<file path="src/rtl/max7219_chain_monitor.sv">
// max7219_chain_monitor: oversampling bus monitor and emulator for a chain of
// MAX7219 LED drivers. It shifts the serial stream, commits one word per
// device on a correctly sized load, and serves rendered matrix rows on request.
module max7219_chain_monitor #(
    parameter int G_NB_MATRIX   = 8,
    parameter int G_SYNC_STAGES = 2
) (
    input  logic                                                     clk,
    input  logic                                                     rst_n,
    input  logic                                                     i_max7219_clk,
    input  logic                                                     i_max7219_din,
    input  logic                                                     i_max7219_load,
    output logic                                                     o_max7219_dout,
    input  logic                                                     i_rd_req,
    input  logic [((G_NB_MATRIX > 1) ? $clog2(G_NB_MATRIX) : 1)-1:0] i_rd_matrix,
    input  logic [2:0]                                               i_rd_row,
    output logic                                                     o_rd_valid,
    output logic [7:0]                                               o_rd_data,
    output logic [15:0]                                              o_frame_cnt,
    output logic                                                     o_err_len,
    input  logic                                                     i_err_clr,
    output logic [G_NB_MATRIX-1:0]                                   o_shutdown,
    output logic [G_NB_MATRIX-1:0]                                   o_display_test
);

    localparam int MW  = (G_NB_MATRIX > 1) ? $clog2(G_NB_MATRIX) : 1;
    localparam int SW  = $clog2(G_SYNC_STAGES);
    localparam int SRW = 16 * G_NB_MATRIX;
    localparam int CW  = $clog2(SRW + 2);
    localparam logic [CW-1:0] CNT_FULL = CW'(SRW);
    localparam logic [CW-1:0] CNT_SAT  = CW'(SRW + 1);

    // Synchroniser chains, bit order {load, din, sclk}
    logic [2:0]     r_sync [G_SYNC_STAGES];
    logic           r_hist_clk;
    logic           r_hist_load;
    logic [2:0]     w_sync;
    logic           w_sclk_rise;
    logic           w_load_rise;
    logic           w_din;

    logic [SRW-1:0] r_sr;
    logic [CW-1:0]  r_cnt;
    logic [SRW-1:0] w_sr_nx;
    logic [CW-1:0]  w_cnt_nx;
    logic           w_commit;
    logic           w_len_err;
    logic [11:0]    w_word [G_NB_MATRIX];

    logic [7:0]     r_digit [G_NB_MATRIX][8];
    logic [2:0]     r_scanlimit [G_NB_MATRIX];
    logic [7:0]     w_rd_pix;

    // Synchronise the three serial pins and keep one history flop for edges
    always_ff @(posedge clk) begin
        if (!rst_n) begin
            for (int unsigned i = 0; i < G_SYNC_STAGES; i++) begin
                r_sync[SW'(i)] <= '0;
            end
            r_hist_clk  <= 1'b0;
            r_hist_load <= 1'b0;
        end else begin
            r_sync[0] <= {i_max7219_load, i_max7219_din, i_max7219_clk};
            for (int unsigned i = 1; i < G_SYNC_STAGES; i++) begin
                r_sync[SW'(i)] <= r_sync[SW'(i - 1)];
            end
            r_hist_clk  <= w_sync[0];
            r_hist_load <= w_sync[2];
        end
    end

    assign w_sync      = r_sync[G_SYNC_STAGES-1];
    assign w_sclk_rise = w_sync[0] & ~r_hist_clk;
    assign w_load_rise = w_sync[2] & ~r_hist_load;
    assign w_din       = w_sync[1];

    // Next shift/count state; a load in the same cycle sees the post-shift values
    always_comb begin
        w_sr_nx  = r_sr;
        w_cnt_nx = r_cnt;
        if (w_sclk_rise) begin
            w_sr_nx = {r_sr[SRW-2:0], w_din};
            if (r_cnt != CNT_SAT) begin
                w_cnt_nx = r_cnt + CW'(1);
            end
        end
        w_commit  = w_load_rise && (w_cnt_nx == CNT_FULL);
        w_len_err = w_load_rise && (w_cnt_nx != CNT_FULL) && (w_cnt_nx != '0);
        for (int unsigned d = 0; d < G_NB_MATRIX; d++) begin
            w_word[MW'(d)] = w_sr_nx[16*d +: 12];
        end
    end

    // Shift register, bit counter, frame counter and sticky length error
    always_ff @(posedge clk) begin
        if (!rst_n) begin
            r_sr        <= '0;
            r_cnt       <= '0;
            o_frame_cnt <= '0;
            o_err_len   <= 1'b0;
        end else begin
            r_sr  <= w_sr_nx;
            r_cnt <= w_load_rise ? '0 : w_cnt_nx;
            if (w_commit) begin
                o_frame_cnt <= o_frame_cnt + 16'd1;
            end
            if (w_len_err) begin
                o_err_len <= 1'b1;
            end else if (i_err_clr) begin
                o_err_len <= 1'b0;
            end
        end
    end

    assign o_max7219_dout = r_sr[SRW-1];

    // Per-device register file written on commit. DECODE and INTENSITY writes
    // are accepted but influence no output, so they are not kept.
    always_ff @(posedge clk) begin
        if (!rst_n) begin
            for (int unsigned d = 0; d < G_NB_MATRIX; d++) begin
                for (int unsigned c = 0; c < 8; c++) begin
                    r_digit[MW'(d)][3'(c)] <= '0;
                end
                r_scanlimit[MW'(d)] <= '0;
            end
            o_shutdown     <= '1;
            o_display_test <= '0;
        end else if (w_commit) begin
            for (int unsigned d = 0; d < G_NB_MATRIX; d++) begin
                case (w_word[MW'(d)][11:8])
                    4'h1, 4'h2, 4'h3, 4'h4, 4'h5, 4'h6, 4'h7, 4'h8:
                        r_digit[MW'(d)][3'(w_word[MW'(d)][11:8] - 4'd1)] <= w_word[MW'(d)][7:0];
                    4'hB: r_scanlimit[MW'(d)] <= w_word[MW'(d)][2:0];
                    4'hC: o_shutdown[d]       <= ~w_word[MW'(d)][0];
                    4'hF: o_display_test[d]   <= w_word[MW'(d)][0];
                    default: ;
                endcase
            end
        end
    end

    // Render the requested row: out-of-range, display test, shutdown, then pixels
    always_comb begin
        w_rd_pix = '0;
        if (int'(i_rd_matrix) < G_NB_MATRIX) begin
            if (o_display_test[i_rd_matrix]) begin
                w_rd_pix = 8'hFF;
            end else if (!o_shutdown[i_rd_matrix]) begin
                for (int unsigned c = 0; c < 8; c++) begin
                    // ~row == 7 - row for a 3-bit index: row 0 is digit bit 7
                    if (c <= 32'(r_scanlimit[i_rd_matrix])) begin
                        w_rd_pix[3'(c)] = r_digit[i_rd_matrix][3'(c)][~i_rd_row];
                    end
                end
            end
        end
    end

    // Registered read port: one valid pulse per request, data held between pulses
    always_ff @(posedge clk) begin
        if (!rst_n) begin
            o_rd_valid <= 1'b0;
            o_rd_data  <= '0;
        end else begin
            o_rd_valid <= i_rd_req;
            if (i_rd_req) begin
                o_rd_data <= w_rd_pix;
            end
        end
    end

endmodule

</file>
<file path="config.mk">
export PLATFORM = asap7
export DESIGN_NAME = max7219_chain_monitor
export DESIGN_NICKNAME = d
export VERILOG_FILES = /design/src/rtl/max7219_chain_monitor.sv
export SDC_FILE = /design/constraint.sdc
export NUM_CORES = 1
export LEC_CHECK = 0
export BUFFER_PORTS_ARGS = -buffer_cell BUFx3_ASAP7_75t_R
export CAP_MARGIN = 25
export CORE_UTILIZATION = 52
export CORNER = BC
export DETAILED_ROUTE_END_ITERATION = 10
export PLACE_DENSITY = 0.77
export SYNTH_ARGS = -nofsm -noshare
export SYNTH_HDL_FRONTEND = slang
export SYNTH_SLANG_ARGS = --single-unit
</file>
<file path="constraint.sdc">
# times in ps, capacitances in fF
create_clock -name clk -period 405 [get_ports clk]
set_input_delay 20.25 -clock clk [delete_from_list [all_inputs] [get_ports clk]]
set_output_delay 20.25 -clock clk [all_outputs]
set_load 5 [all_outputs]
</file>
==> run summary, run 1 <==
The run gives 31.9 ps as the setup slack after placement. Least setup slack across all paths after layout: 11.2 ps. In the routed design, unresolved DRC markers number 0. Summing every instance area after synthesis gives 518 um^2. The final reports fail on max-slew violations. The share of the Yosys chip area taken by registers is 40.6%. The power share of the clock group came out at 39.1%. In this run, post-CTS hold repair placed 28 buffers.

Headroom to the max-slew limit came out at -8.46%. STA puts the critical path data arrival time at 461 ps. Once the floorplan was initialized, standard cells occupied 52.5% of the core. The final hold violation count was 0. After clock tree synthesis, the clock-pin slew on the worst setup and hold paths is 21 ps. The die covers 1130 um^2. Width of the chip: 33.6 um. The primary flip-flop cell chosen by synthesis mapping is DFFHQNx1_ASAP7_75t_R. The number of setup violations in the final report is 0. Across the run, the number of max-cap violations was 0.

After detailed routing, the average wire length per cell comes to 3.00 um. The largest driver fanout on the critical path was 38; the cell leakage power was 357 nW. The detailed router finished its first iteration with 1,282 violations.

Area added between synthesis and finish: 2.50%. The total overflow left after global routing is 0. For the final routed database, the setup TNS stands at 0 ps. Across the VDD grid, the largest voltage drop is 0.00508 V. The die is 33.6 um tall.

The number of storage elements in the synthesis netlist was 722; the time the worst path needs with I/O delays and setup was 394 ps. The total of cells resized after clock tree synthesis is 0, and the placement-stage cell area is 511 um^2. The share of the clock period used by the worst path works out to 97.2%. The slew of the pin with the lowest slew margin is 347 ps. The share of cells above drive strength 1 works out to 21.7%.

The pin count of the biggest net entering global routing came out at 108. STA classifies the critical path endpoint as a flop. At the later pin of the worst-skew pair, clock insertion delay measures 78 ps. The clock tree synthesis step divided the H-tree into 2 levels. The tools report the number of max-slew violations in the final report as 43.

The highest cell delay on the worst timing path is 67 ps, and the global placer's final weighted congestion is 0.615. The tools report the number of top-level pins as 56. The number of buffers added on ports came out at 55. The logs give 722 for the number of sinks on the clock net and 18.8 mm for the global-route wire length before repair.

Power spread over the standard cell area amounts to 10,400 nW/um^2. Dividing the synthesized area by the synthesized cell count gives 0.125 um^2. The cell family with the largest share of critical-path delay is compound AO/OA/AOI/OAI gates. The logs give 31,292 for the number of global-route vias before repair and 5.53 mW for the power after layout.

Setup repair after global routing left no endpoint under its margin. The worst setup path is of the flop to flop kind. Traced cell by cell, the critical path runs through INVx2, NAND2x2, BUFx6f, OAI21x1, AOI211x1, OR3x1, OA21x2, OA211x2, AO21x1. The analysis attributes to net switching a power of 1.40 mW.

The logs give 4.13 mW for the internal power and 116 for the cell row count. At the end of the flow, the number of nets in the layout was 4,010. The number of clock buffers added by TritonCTS is 37.

The switching share of power was 25.3%; the vias per cell was 8.76. Classification of the worst-slack hold path: input port to flop. The maximum achievable frequency came out at 2.54 GHz. For this run, asynchronously set or reset flops after synthesis account for 0%. The logs give 38 for the count of distinct cell types in the synthesized netlist and 0 for the number of setup buffers added after CTS. The worst setup path is launched from a flop.

The tools report the maximum clock insertion buffer count as 3. Synthesis handed over a netlist of 4,156 instances. Combinational logic burns 11.4% of the power.

The HPWL after detailed placement is 9.06 mm. At the worst endpoint, the required time is 473 ps. The tools report the buffer type at the clock tree root as BUFx8_ASAP7_75t_R. Global routing consumed, over all layers together, 13.4% of the routing resources. The flow ran to the end, but the final reports show violations.

Counting every net in the synthesized netlist gives 4,169. TritonCTS built the clock tree. The tools report the number of routed nets with antenna violations as 0. The clock arrives with 10.6 ps of skew. The finished cells cover 531 um^2. 0 antenna diodes ended up in the layout. The area inside the core boundary came out at 988 um^2.

For this block, the via count after detailed routing is 37,829. Sequential cells burn 49.5% of the power. The standard cell with the maximum stage delay on the critical path was DFFHQNx1_ASAP7_75t_R. The count of yosys warnings during synthesis is 1, and the total wire length is 13.0 mm. Before antenna repair, the detailed router went through 5 iterations. Together, buffers and inverters on the worst path number 2.
-- layout by cell type, fill, tap and decap left out, types with 3 or more instances in the layout --
master                instances
INVx1_ASAP7_75t_R           423
BUFx2_ASAP7_75t_R            31
OAI22x1_ASAP7_75t_R          41
AOI21x1_ASAP7_75t_R          73
XNOR2x2_ASAP7_75t_R          16
BUFx24_ASAP7_75t_R            7
OAI21x1_ASAP7_75t_R          62
OR4x1_ASAP7_75t_R            58
AND5x1_ASAP7_75t_R           14
OA21x2_ASAP7_75t_R           65
AND2x4_ASAP7_75t_R            5
AND3x1_ASAP7_75t_R          331
DFFHQNx1_ASAP7_75t_R        721
BUFx3_ASAP7_75t_R            95
BUFx12_ASAP7_75t_R            6
NAND2x1_ASAP7_75t_R         385
AND4x1_ASAP7_75t_R           21
AOI211x1_ASAP7_75t_R          4
INVx3_ASAP7_75t_R             5
AND5x2_ASAP7_75t_R            7
AND2x2_ASAP7_75t_R          132
OR2x2_ASAP7_75t_R            15
OR3x1_ASAP7_75t_R           200
INVx2_ASAP7_75t_R             3
NOR3x1_ASAP7_75t_R           34
OA33x2_ASAP7_75t_R           12
NAND2x2_ASAP7_75t_R           3
AO21x1_ASAP7_75t_R          508
NOR2x1_ASAP7_75t_R          262
BUFx8_ASAP7_75t_R             5
BUFx4f_ASAP7_75t_R            5
OA211x2_ASAP7_75t_R         390
AO211x2_ASAP7_75t_R           4
OR5x1_ASAP7_75t_R             7
BUFx16f_ASAP7_75t_R          35
BUFx6f_ASAP7_75t_R           23
AO221x1_ASAP7_75t_R           4
-- registers in the layout, summed over array words and instances, names as in the netlist, 6 cells and up --
name,flops
r_scanlimit,24
o_shutdown,8
r_cnt,8
r_sync,6
r_digit,512
r_sr,128
o_display_test,8
o_rd_data,8
o_frame_cnt,16
-- layer usage --
metal	up-vias	global-route usage, %	routed length (um)
M1	13861	-	-
M3	3170	26.4	6160
M4	187	3.11	1900
M7	-	0	0
M5	8	1.91	264
M2	20603	33.8	4630
M6	0	0	8
-- worst register-to-register path: cells and delay by family, from the launching register on --
family                 cells  stage delay (ps)
AND/OR/NAND/NOR            2               42
flip-flops                 1               67
buffers and inverters      2               56
AO/OA/AOI/OAI              5              220
-- power groups by stage --
stage / Clock, mW / Combinational, mW / Sequential, mW
after floorplan: 0 / 0.526 / 2.83
after global placement: 0 / 0.603 / 2.83
after detailed placement: 0 / 0.604 / 2.83
after CTS: 2.15 / 0.612 / 2.74
after global routing: 2.22 / 0.642 / 2.74
final: 2.16 / 0.628 / 2.74
-- layout make-up --
type,count,area (um^2)
Fill cell,4837,457
Multi-Input combinational cell,2659,261
Sequential cell,722,211
Inverter,428,18.8
Clock buffer,59,16.6
Timing Repair Buffer,149,14.7
Tap cell,291,8.49
Clock inverter,8,1.04
-- stage by stage --
step	util, %	std cells	hold slack, ps
detailed placement	51.7	4220	30.4
floorplan	-	4156	22.4
finish	53.8	4316	5.16
global route	53.8	4316	2.64
CTS	53.7	4315	0.339
global placement	51.7	4220	30.2
-- Yosys cell counts (7+ instances only) --
cell | n | share of area [%]
AND4x1_ASAP7_75t_R | 21 | 0.41
DFFHQNx1_ASAP7_75t_R | 722 | 41
OA21x2_ASAP7_75t_R | 65 | 1.3
XNOR2x2_ASAP7_75t_R | 16 | 0.50
BUFx4f_ASAP7_75t_R | 8 | 0.18
AND3x1_ASAP7_75t_R | 331 | 5.6
AND5x1_ASAP7_75t_R | 14 | 0.32
OR2x2_ASAP7_75t_R | 15 | 0.25
OR4x1_ASAP7_75t_R | 58 | 1.1
BUFx6f_ASAP7_75t_R | 11 | 0.31
OAI22x1_ASAP7_75t_R | 41 | 1.2
AOI21x1_ASAP7_75t_R | 73 | 1.6
OAI21x1_ASAP7_75t_R | 62 | 1.4
NOR3x1_ASAP7_75t_R | 34 | 1.1
OA211x2_ASAP7_75t_R | 390 | 8.8
NOR2x1_ASAP7_75t_R | 262 | 4.4
OR3x1_ASAP7_75t_R | 200 | 3.4
OR5x1_ASAP7_75t_R | 7 | 0.16
BUFx3_ASAP7_75t_R | 80 | 1.4
INVx1_ASAP7_75t_R | 426 | 3.6
BUFx2_ASAP7_75t_R | 246 | 3.5
AND2x2_ASAP7_75t_R | 132 | 2.2
OA33x2_ASAP7_75t_R | 12 | 0.34
AO21x1_ASAP7_75t_R | 508 | 8.6
AND5x2_ASAP7_75t_R | 7 | 0.39
NAND2x1_ASAP7_75t_R | 386 | 6.5
-- cells by family (layout without fill, tap and decap cells) --
family | Yosys count | in the layout | synth area share [%]
xor gates and xnor gates | 17 | 17 | 0.526
and+or+nand+nor | 1477 | 1477 | 26.1
buffers and inverters | 775 | 644 | 9.02
AOI/OAI and AO/OA | 1165 | 1165 | 23.7
DFF | 722 | 722 | 40.6
-- final timing paths --
kind | start | endpoint | slack (ps) | cells after the start
max | r_sync[0][3] | r_digit[3][7] | 11 | 9
min | i_rd_req | o_rd_data[1] | 5 | 4
max reg2reg | r_sync[0][3] | r_digit[3][7] | 11 | 9
min reg2reg | r_sync[0][1] | r_sync[0][4] | 27 | 1
(Power assumes the default switching activity.)
==> run 2: changes to the inputs <==
--- a/config.mk
+++ b/config.mk
@@ -5,6 +5,7 @@
 export SDC_FILE = /design/constraint.sdc
 export NUM_CORES = 1
 export LEC_CHECK = 0
+export ABC_AREA = 1
 export BUFFER_PORTS_ARGS = -buffer_cell BUFx3_ASAP7_75t_R
 export CAP_MARGIN = 25
 export CORE_UTILIZATION = 52
==> run 2 against run 1 <==
Net effect:
- the run now ends clean
- count of clock-buffer cells in the layout down 7
- clock power fell by 4%
- utilization is 0.91 points higher
- die area grew 3.1%
- sequential cell count unchanged
- first-iteration DRC count decreased by 12%
- register-to-register slack lost 6 ps
- clock skew fell by 0.41 ps
- final area up 5.0%
- worst hold slack gained 0.45 ps
- critical endpoint is now r_digit[4][43]
- largest power group unchanged
- highest routed layer unchanged
==> run summary, run 2 <==
TritonCTS built the clock tree. The run gives 10.2 ps (-0.413 ps) as the setup skew after layout. The run finished with clean final reports.

The most frequently used cell type in the post-synthesis netlist was AO21x1_ASAP7_75t_R. STA classifies the critical path endpoint as a flop. Average footprint of a synthesized cell: 0.128 um^2 (+2.4%).

The run gives 1 (unchanged) as the count of yosys warnings during synthesis. The share of the synthesized area in the top cell type is 39.3% (-1.3 points). The critical path goes through INVx3, NAND2x2, BUFx6f, NAND2x1, OAI21x1, NAND2x1, INVx1, AOI21x1, OAI21x1, INVx1, NAND2x2, AND2x2, NAND3x1, BUFx6f, OAI21x1, BUFx3, AOI21x1.

The library cell with the largest summed area after synthesis was DFFHQNx1_ASAP7_75t_R. The register with the most flip-flops in the final layout is r_digit. The tools report the count of vias placed by the detailed router as 37,682 (-0.39%). For the number of global-route vias before repair, the log shows 32,142 (+2.7%). The total DRC errors in the routed layout was 0 (unchanged); the highest cell delay on the worst timing path was 53 ps (-13 ps). The tools report the summed negative setup slack over all endpoints as 0 ps (unchanged). The power density of the placed cells was 9580 nW/um^2 (-8.0%); the critical path data arrival time was 458 ps (-3 ps). For the gate count of the mapped netlist, the log shows 4,191 (+0.84%). The total wire length is 13.3 mm (+2.9%), and the maximum clock insertion buffer count is 3 (unchanged). The tools report the number of sinks on the clock net as 722 (unchanged). The clock buffer count from CTS was 37 (unchanged). The run gives 4,204 (+0.84%) as the net count of the mapped netlist. The vias per cell is 8.46 (-3.5%), and the cell leakage power is 343 nW (-4.0%).

The largest driver fanout on the critical path works out to 32 (-16%). Relative slew slack: 37.9% (+46 points). The number of storage elements in the synthesis netlist is 722 (unchanged). The largest registers in the layout are r_digit (512), r_sr (128), r_scanlimit (24). The width of the chip works out to 34.1 um (+1.5%). In the post-synthesis netlist, the biggest area contributors are DFFHQNx1_ASAP7_75t_R, AO21x1_ASAP7_75t_R, AOI21x1_ASAP7_75t_R.

For this design, the slowest cell found on the critical path is DFFHQNx2_ASAP7_75t_R. The final hold slack is 5.61 ps (+0.447 ps). Among cell families on the critical path, the largest total delay comes from buffers and inverters. The maximum achievable frequency was 2.50 GHz (-1.4%); the number of routed nets with antenna violations was 0 (unchanged). The area of the mapped netlist was 535 um^2 (+3.3%); the maximum resistive drop on vdd was 0.00417 V (-18%). The register cell area after layout is 211 um^2 (about the same). The run gives 464 ps (-9 ps) as the required arrival time at the worst endpoint.

The library cells used most frequently in the layout, excluding fill and tap cells, are AO21x1_ASAP7_75t_R, DFFHQNx1_ASAP7_75t_R, NOR2x1_ASAP7_75t_R, AOI21x1_ASAP7_75t_R, INVx1_ASAP7_75t_R. The worst-skew pair later-pin latency is 79 ps (about the same). The tools report the final hold violation count as 0 (unchanged). The flip-flop count of the largest register after layout was 512 (unchanged). CTS placed an instance of BUFx8_ASAP7_75t_R at the clock tree root. Cell row count: 118 (+1.7%). Number of setup violations in the final report: 0 (unchanged).

Starting utilization of the core area: 52.5% (about the same). The critical path is of the flop to flop type. The kind of start point of the critical path is a flop. For the M4 track demand over resource in global routing, the log shows 3.55% (+0.45 points).

The fraction of synthesis flops using an asynchronous set or reset pin works out to 0% (unchanged). For this run, the leading register cell type out of synthesis is DFFHQNx1_ASAP7_75t_R. The layer flagged by global routing as most heavily used is M2. Leaving out fill and tap cells, the most frequent cell in the layout is AO21x1_ASAP7_75t_R. The share of the clock period used by the worst path is 98.6% (+1.4 points), and the time the worst path needs with I/O delays and setup is 400 ps (+5.73 ps). The global-route M2 utilization was 32.9% (-0.83 points); the number of buffers added on ports was 55 (unchanged). The M3 usage in global routing was 26.9% (+0.48 points). The number of max-slew violations in the final report was 0 (-100%). The area added between synthesis and finish is 4.24%, and the placed instance count is 4,335 (+2.7%).

The clock transition at the registers of the reported paths is 18 ps (-3 ps). The path class of the tightest hold or removal check is input port to flop. The combined buffer and inverter count along the critical path came out at 6 (+4). The layout net count was 4,145 (+3.4%).

For the global placer's final weighted congestion, the log shows 0.622 (+1.1%). The most numerous cell type found on the critical path is OAI21x1_ASAP7_75t_R. In the synthesized netlist, the cells that appear most often are AO21x1_ASAP7_75t_R, DFFHQNx1_ASAP7_75t_R, NOR2x1_ASAP7_75t_R. The die outline height is 34.1 um (+1.5%), and the multi-input logic area is 285 um^2 (+9.2%). The logs give 39.3% (-1.3 points) for the sequential cell area fraction in the yosys report and 1,131 (-12%) for the first-iteration detailed-routing DRC count.

The tools report the pin count of the biggest net entering global routing as 77 (-29%). The run gives 13.3% (-0.021 points) as the global routing usage summed across all routing layers. The max-cap check violation count is 0 (unchanged). The share of cells above drive strength 1 was 14.8% (-6.9 points).

The number of top-level pins was 56 (unchanged). The slew of the pin with the lowest slew margin was 199 ps (-148 ps). The average detailed-routed wire length per instance is 2.99 um (-0.35%). The tools report the H-tree depth as 2 (unchanged). The logs give 0 (unchanged) for the antenna diode count and 9.76 mm (+7.8%) for the placed wire-length estimate. The logs give 5,065 (+4.7%) for the fill cell total of the finished layout and 1160 um^2 (+3.1%) for the die outline area. The logs give 6 (+1) for the number of detailed-route iterations in the first pass and 5 ps (-6 ps) for the worst reg-to-reg setup slack.

The total overflow reported by the global router is 0 (unchanged), and the final instance count without filler cells is 4,456 (+3.2%). Global-route wire length before repair: 19.3 mm (+2.8%). The logs give 38 (unchanged) for the count of distinct cell types in the synthesized netlist and 1020 um^2 (+3.3%) for the area inside the core boundary.
## run 2: changes by cell type in the layout (fill, tap and decap cells not counted), sizes merged, moves of 193 or more
cell / before / now
OAI21: 62 / 290
AOI21: 73 / 347
AO21: 508 / 972
OR3: 200 / 7
AND3: 332 / 112
OA211: 390 / 3
## run 2: worst register-to-register path: stages (launching register included)
cell	delay, ps
DFFHQNx2_ASAP7_75t_R	53
INVx3_ASAP7_75t_R	12
NAND2x2_ASAP7_75t_R	20
BUFx6f_ASAP7_75t_R	28
NAND2x1_ASAP7_75t_R	19
OAI21x1_ASAP7_75t_R	17
NAND2x1_ASAP7_75t_R	18
INVx1_ASAP7_75t_R	18
AOI21x1_ASAP7_75t_R	13
OAI21x1_ASAP7_75t_R	13
INVx1_ASAP7_75t_R	22
NAND2x2_ASAP7_75t_R	15
AND2x2_ASAP7_75t_R	23
NAND3x1_ASAP7_75t_R	10
BUFx6f_ASAP7_75t_R	22
OAI21x1_ASAP7_75t_R	36
BUFx3_ASAP7_75t_R	26
AOI21x1_ASAP7_75t_R	19
## run 2: cells by family after synthesis
| group | share of synthesized area [%] |
|---|---|
| AO/OA/AOI/OAI | 35.8 |
| XOR/XNOR | 0.180 |
| buffers and inverters | 7.45 |
| flip-flops | 39.3 |
| AND/OR/NAND/NOR | 17.2 |
## run 2: repair_timing
action	in CTS	in global routing
setup endpoints to repair	16	215
endpoints found under the hold margin	26	0
gates resized for setup	1	12
hold buffers	31	0
pin swaps	0	9
setup buffers	0	23
## run 2: area by class of cell
| class | instances | area share [%] |
|---|---|---|
| Multi-Input combinational cell | 2807 | 51.1 |
| Sequential cell | 722 | 37.7 |
| Timing Repair Buffer | 228 | 3.87 |
| Inverter | 336 | 2.71 |
| Clock buffer | 52 | 2.64 |
| Tap cell | 296 | 1.55 |
| Clock inverter | 15 | 0.418 |
## run 2: per-stage QoR
step	power, mW	util [%]	cell area (um^2)	worst slack (ps)
6_report	5.34	54.7	558	5.48
5_1_grt	5.42	54.7	558	-5.37
4_1_cts	5.33	54.4	555	4.33
3_5_place_dp	3.34	52.5	536	-3.55
3_3_place_gp	3.34	52.5	536	-1.63
2_1_floorplan	3.27	-	535	55.0
## run 2: final timing paths
kind,depth (start not counted),end,start
max reg2reg,17,r_digit[4][43],r_sync[0][3]
min,6,o_rd_valid,i_rd_req
max,17,r_digit[4][43],r_sync[0][3]
min reg2reg,1,r_sync[0][4],r_sync[0][1]
## run 2: metal layers
layer  routed length, um  up-vias
M1                     -    14122
M2                  4830    20812
M3                  6490     2593
M4                  1800      151
M5                   212        4
M6                    11        0
M7                     0        -
## run 2: report_power, final
group	leakage, nW	internal (mW)	switching, mW
Combinational	208	0.197	0.348
Clock	16.1	1.06	1.02
Sequential	119	2.70	0.0141
Total	343	3.96	1.38
==> run 3: changes to the inputs <==
--- a/config.mk
+++ b/config.mk
@@ -8,10 +8,10 @@
 export ABC_AREA = 1
 export BUFFER_PORTS_ARGS = -buffer_cell BUFx3_ASAP7_75t_R
 export CAP_MARGIN = 25
-export CORE_UTILIZATION = 52
+export CORE_UTILIZATION = 55
 export CORNER = BC
 export DETAILED_ROUTE_END_ITERATION = 10
-export PLACE_DENSITY = 0.77
+export PLACE_DENSITY = 0.8
 export SYNTH_ARGS = -nofsm -noshare
 export SYNTH_HDL_FRONTEND = slang
 export SYNTH_SLANG_ARGS = --single-unit
==> run 3 against run 2 <==
Net effect:
- the flow now finishes with violations (negative setup slack)
- via count up 0.18%
- utilization up 2.9 points
- die area down 5.1%
- critical endpoint is now r_digit[2][25]
- highest routed layer unchanged
==> run summary, run 3 (synthesized netlist as in run 2, its figures left out) <==
The tools report the relative slew slack as 39.6% (+1.7 points). Leaving out fill and tap cells, the most frequent cells in the layout are AO21x1_ASAP7_75t_R, DFFHQNx1_ASAP7_75t_R, NOR2x1_ASAP7_75t_R, AOI21x1_ASAP7_75t_R, INVx1_ASAP7_75t_R. Share of the clock period used by the worst path: 100% (+1.6 points). The maximum achievable frequency came out at 2.46 GHz (-1.6%). For the pin count of the biggest net entering global routing, the log shows 102 (+32%). For the number of sinks on the clock net, the log shows 722 (unchanged).

The setup slack after placement is 6.28 ps (+9.82 ps). The worst hold path begins at i_rd_row[2]. For the starting utilization of the core area, the log shows 55.3% (+2.9 points).

The maximum clock insertion buffer count was 3 (unchanged); the fraction of the core area covered by cells at the end of the flow was 57.5% (+2.9 points). The tools report the total overflow reported by the global router as 0 (unchanged). The largest driver fanout on the critical path was 29 (-9.4%); the area added between synthesis and finish was 4.03%.

The number of max-slew violations in the final report came out at 0 (unchanged). The share of cells above drive strength 1 is 14.8% (-0.064 points), and the number of detailed-route iterations in the first pass is 6 (unchanged). The multi-input logic area was 285 um^2 (about the same); the fill cell total of the finished layout was 4,834 (-4.6%). The logs give 0 (unchanged) for the total DRC errors in the routed layout and 0 (unchanged) for the antenna diode count. The final hold violation count is 0 (unchanged), and the global routing usage summed across all routing layers is 13.6% (+0.30 points). The final reports fail on negative setup slack. The number of routed nets with antenna violations is 0 (unchanged). Register with the most flip-flops: r_digit.

The number of setup violations in the final report was 3 (+3). The width of the chip is 33.2 um (-2.6%). The commonest non-fill, non-tap cell in the layout is AO21x1_ASAP7_75t_R.

The slew of the pin with the lowest slew margin was 193 ps (-5.34 ps). In this run the critical register-to-register path is launched from r_sync[0][3]. The number of top-level pins is 56 (unchanged), and the required arrival time at the worst endpoint is 467 ps (+3 ps). The tools report the setup skew after layout as 10.7 ps (+0.512 ps).

The cell row count came out at 115 (-2.5%). For the global-route wire length before repair, the log shows 19.0 mm (-1.5%). The tools report the kind of start point of the critical path as a flop.

The number of buffers added on ports works out to 55 (unchanged). STA classifies the critical path endpoint as a flop. The layout net count is 4,137 (-0.19%). The H-tree depth is 2 (unchanged). The least setup slack across all paths after layout is -0.987 ps (-6.47 ps), and the combined buffer and inverter count along the critical path is 5 (-1). The highest cell delay on the worst timing path was 51 ps (-2 ps). The power density of the placed cells was 9530 nW/um^2 (-0.48%); the first-iteration detailed-routing DRC count was 1,026 (-9.3%). The min-delay analysis places its worst path in the category input port to flop. The die outline area was 1100 um^2 (-5.1%); the worst-skew pair later-pin latency was 77 ps (-2 ps).

The final design instance area without fill is 557 um^2 (-0.20%). For the critical path data arrival time, the log shows 468 ps (+10 ps). The tools report the area inside the core boundary as 967 um^2 (-5.2%). Buffer type at the clock tree root: BUFx8_ASAP7_75t_R. The die outline height was 33.2 um (-2.6%). Clock transition at the registers of the reported paths: 16 ps (about the same). The total wire length was 13.0 mm (-2.4%); the time the worst path needs with I/O delays and setup was 406 ps (+6.47 ps). The kind of cell with the highest combined delay along the critical path is compound AO/OA/AOI/OAI gates. Clock buffer count from CTS: 37 (unchanged).

For the number of global-route vias before repair, the log shows 32,258 (+0.36%). For the placed wire-length estimate, the log shows 9.46 mm (-3.1%). The run gives 37,749 (+0.18%) as the count of vias placed by the detailed router.

The tools report the max-cap check violation count as 0 (unchanged). The flow ran to the end, but the final reports show violations. For the maximum resistive drop on vdd, the log shows 0.00423 V (+1.4%). For the placement-stage cell area, the log shows 536 um^2 (about the same). In the final layout, the registers with the most flip-flops are r_digit (512), r_sr (128), r_scanlimit (24). In this run the worst setup path begins at r_sync[0][3]. The worst setup path is of the flop to flop kind. Global placer's final weighted congestion: 0.621 (-0.23%). Traced cell by cell, the critical path runs through INVx3, NAND2x2, BUFx6f, BUFx12f, NAND2x1, OAI21x1, NAND2x2, INVx2, AOI21x1, OAI21x1, AOI211x1, NOR2x1, BUFx4, AOI21x1, AO21x1.

The vias per cell is 8.50 (+0.56%), and the average detailed-routed wire length per instance is 2.93 um (-2.1%). Flip-flop count of the largest register after layout: 512 (unchanged). The tools report the register cell area after layout as 211 um^2 (unchanged). The slowest stage of the critical path is the DFFHQNx2_ASAP7_75t_R cell. TritonCTS built the clock tree. Cell leakage power: 344 nW (+0.27%).
-- run 3: changes by cell type in the layout (fill, tap and decap cells not counted), moves of 3 or more --
| cell | delta |
|---|---|
| BUFx2_ASAP7_75t_R | +5 |
| BUFx4f_ASAP7_75t_R | +3 |
| BUFx12_ASAP7_75t_R | -4 |
| INVx5_ASAP7_75t_R | -3 |
| INVx6_ASAP7_75t_R | -3 |
| BUFx3_ASAP7_75t_R | -13 |
-- run 3: layer usage --
layer  vias to the layer above  global-route usage, %  routed length, um
M5                           6                   1.29                149
M2                       20813                   33.9               4620
M6                           0                      0                 15
M1                       14104                      -                  -
M4                         139                   3.37               1810
M3                        2687                   27.8               6420
M7                           -                      0                  0
-- run 3: through the flow --
step,std cells,power [mW],TNS [ps],hold WS (ps)
2_1_floorplan,4191,3.27,0,22.4
3_3_place_gp,4327,3.33,0,33.1
3_5_place_dp,4327,3.34,0,33.1
4_1_cts,4425,5.29,0,1.66
5_1_grt,4439,5.38,-1.79,3.20
6_report,4439,5.31,-2.46,6.59
-- run 3: final timing paths --
check | to | cells past startpoint | slack [ps]
max | r_digit[2][25] | 15 | -1
min | o_rd_data[6] | 5 | 7
max reg2reg | r_digit[2][25] | 15 | -1
min reg2reg | r_sr[45] | 1 | 29
-- run 3: power by group --
group / internal, mW / leakage [nW] / switching, mW / total, mW
Combinational: 0.196 / 210 / 0.344 / 0.540
Sequential: 2.71 / 119 / 0.0143 / 2.72
Clock: 1.08 / 15.7 / 0.965 / 2.05
Total: 3.98 / 344 / 1.32 / 5.31
-- run 3: worst min-delay path, cell delays in order --
cell and delay (ps):
BUFx2_ASAP7_75t_R 10, BUFx3_ASAP7_75t_R 17, AO21x1_ASAP7_75t_R 15, AO21x1_ASAP7_75t_R 18
AOI21x1_ASAP7_75t_R 8
-- run 3: area by class of cell --
type	instances	share of cell area, %
Inverter	336	2.71
Clock buffer	60	2.80
Multi-Input combinational cell	2807	51.2
Timing Repair Buffer	220	3.85
Sequential cell	722	37.8
Tap cell	288	1.51
Clock inverter	6	0.0917
-- run 3: what timing repair did --
action	in CTS	in global routing
gates cloned	0	1
setup buffers	1	13
hold buffers	31	0
setup endpoints to repair	12	216
resized for setup	0	27
pin swaps	1	5
endpoints found under the hold margin	19	0
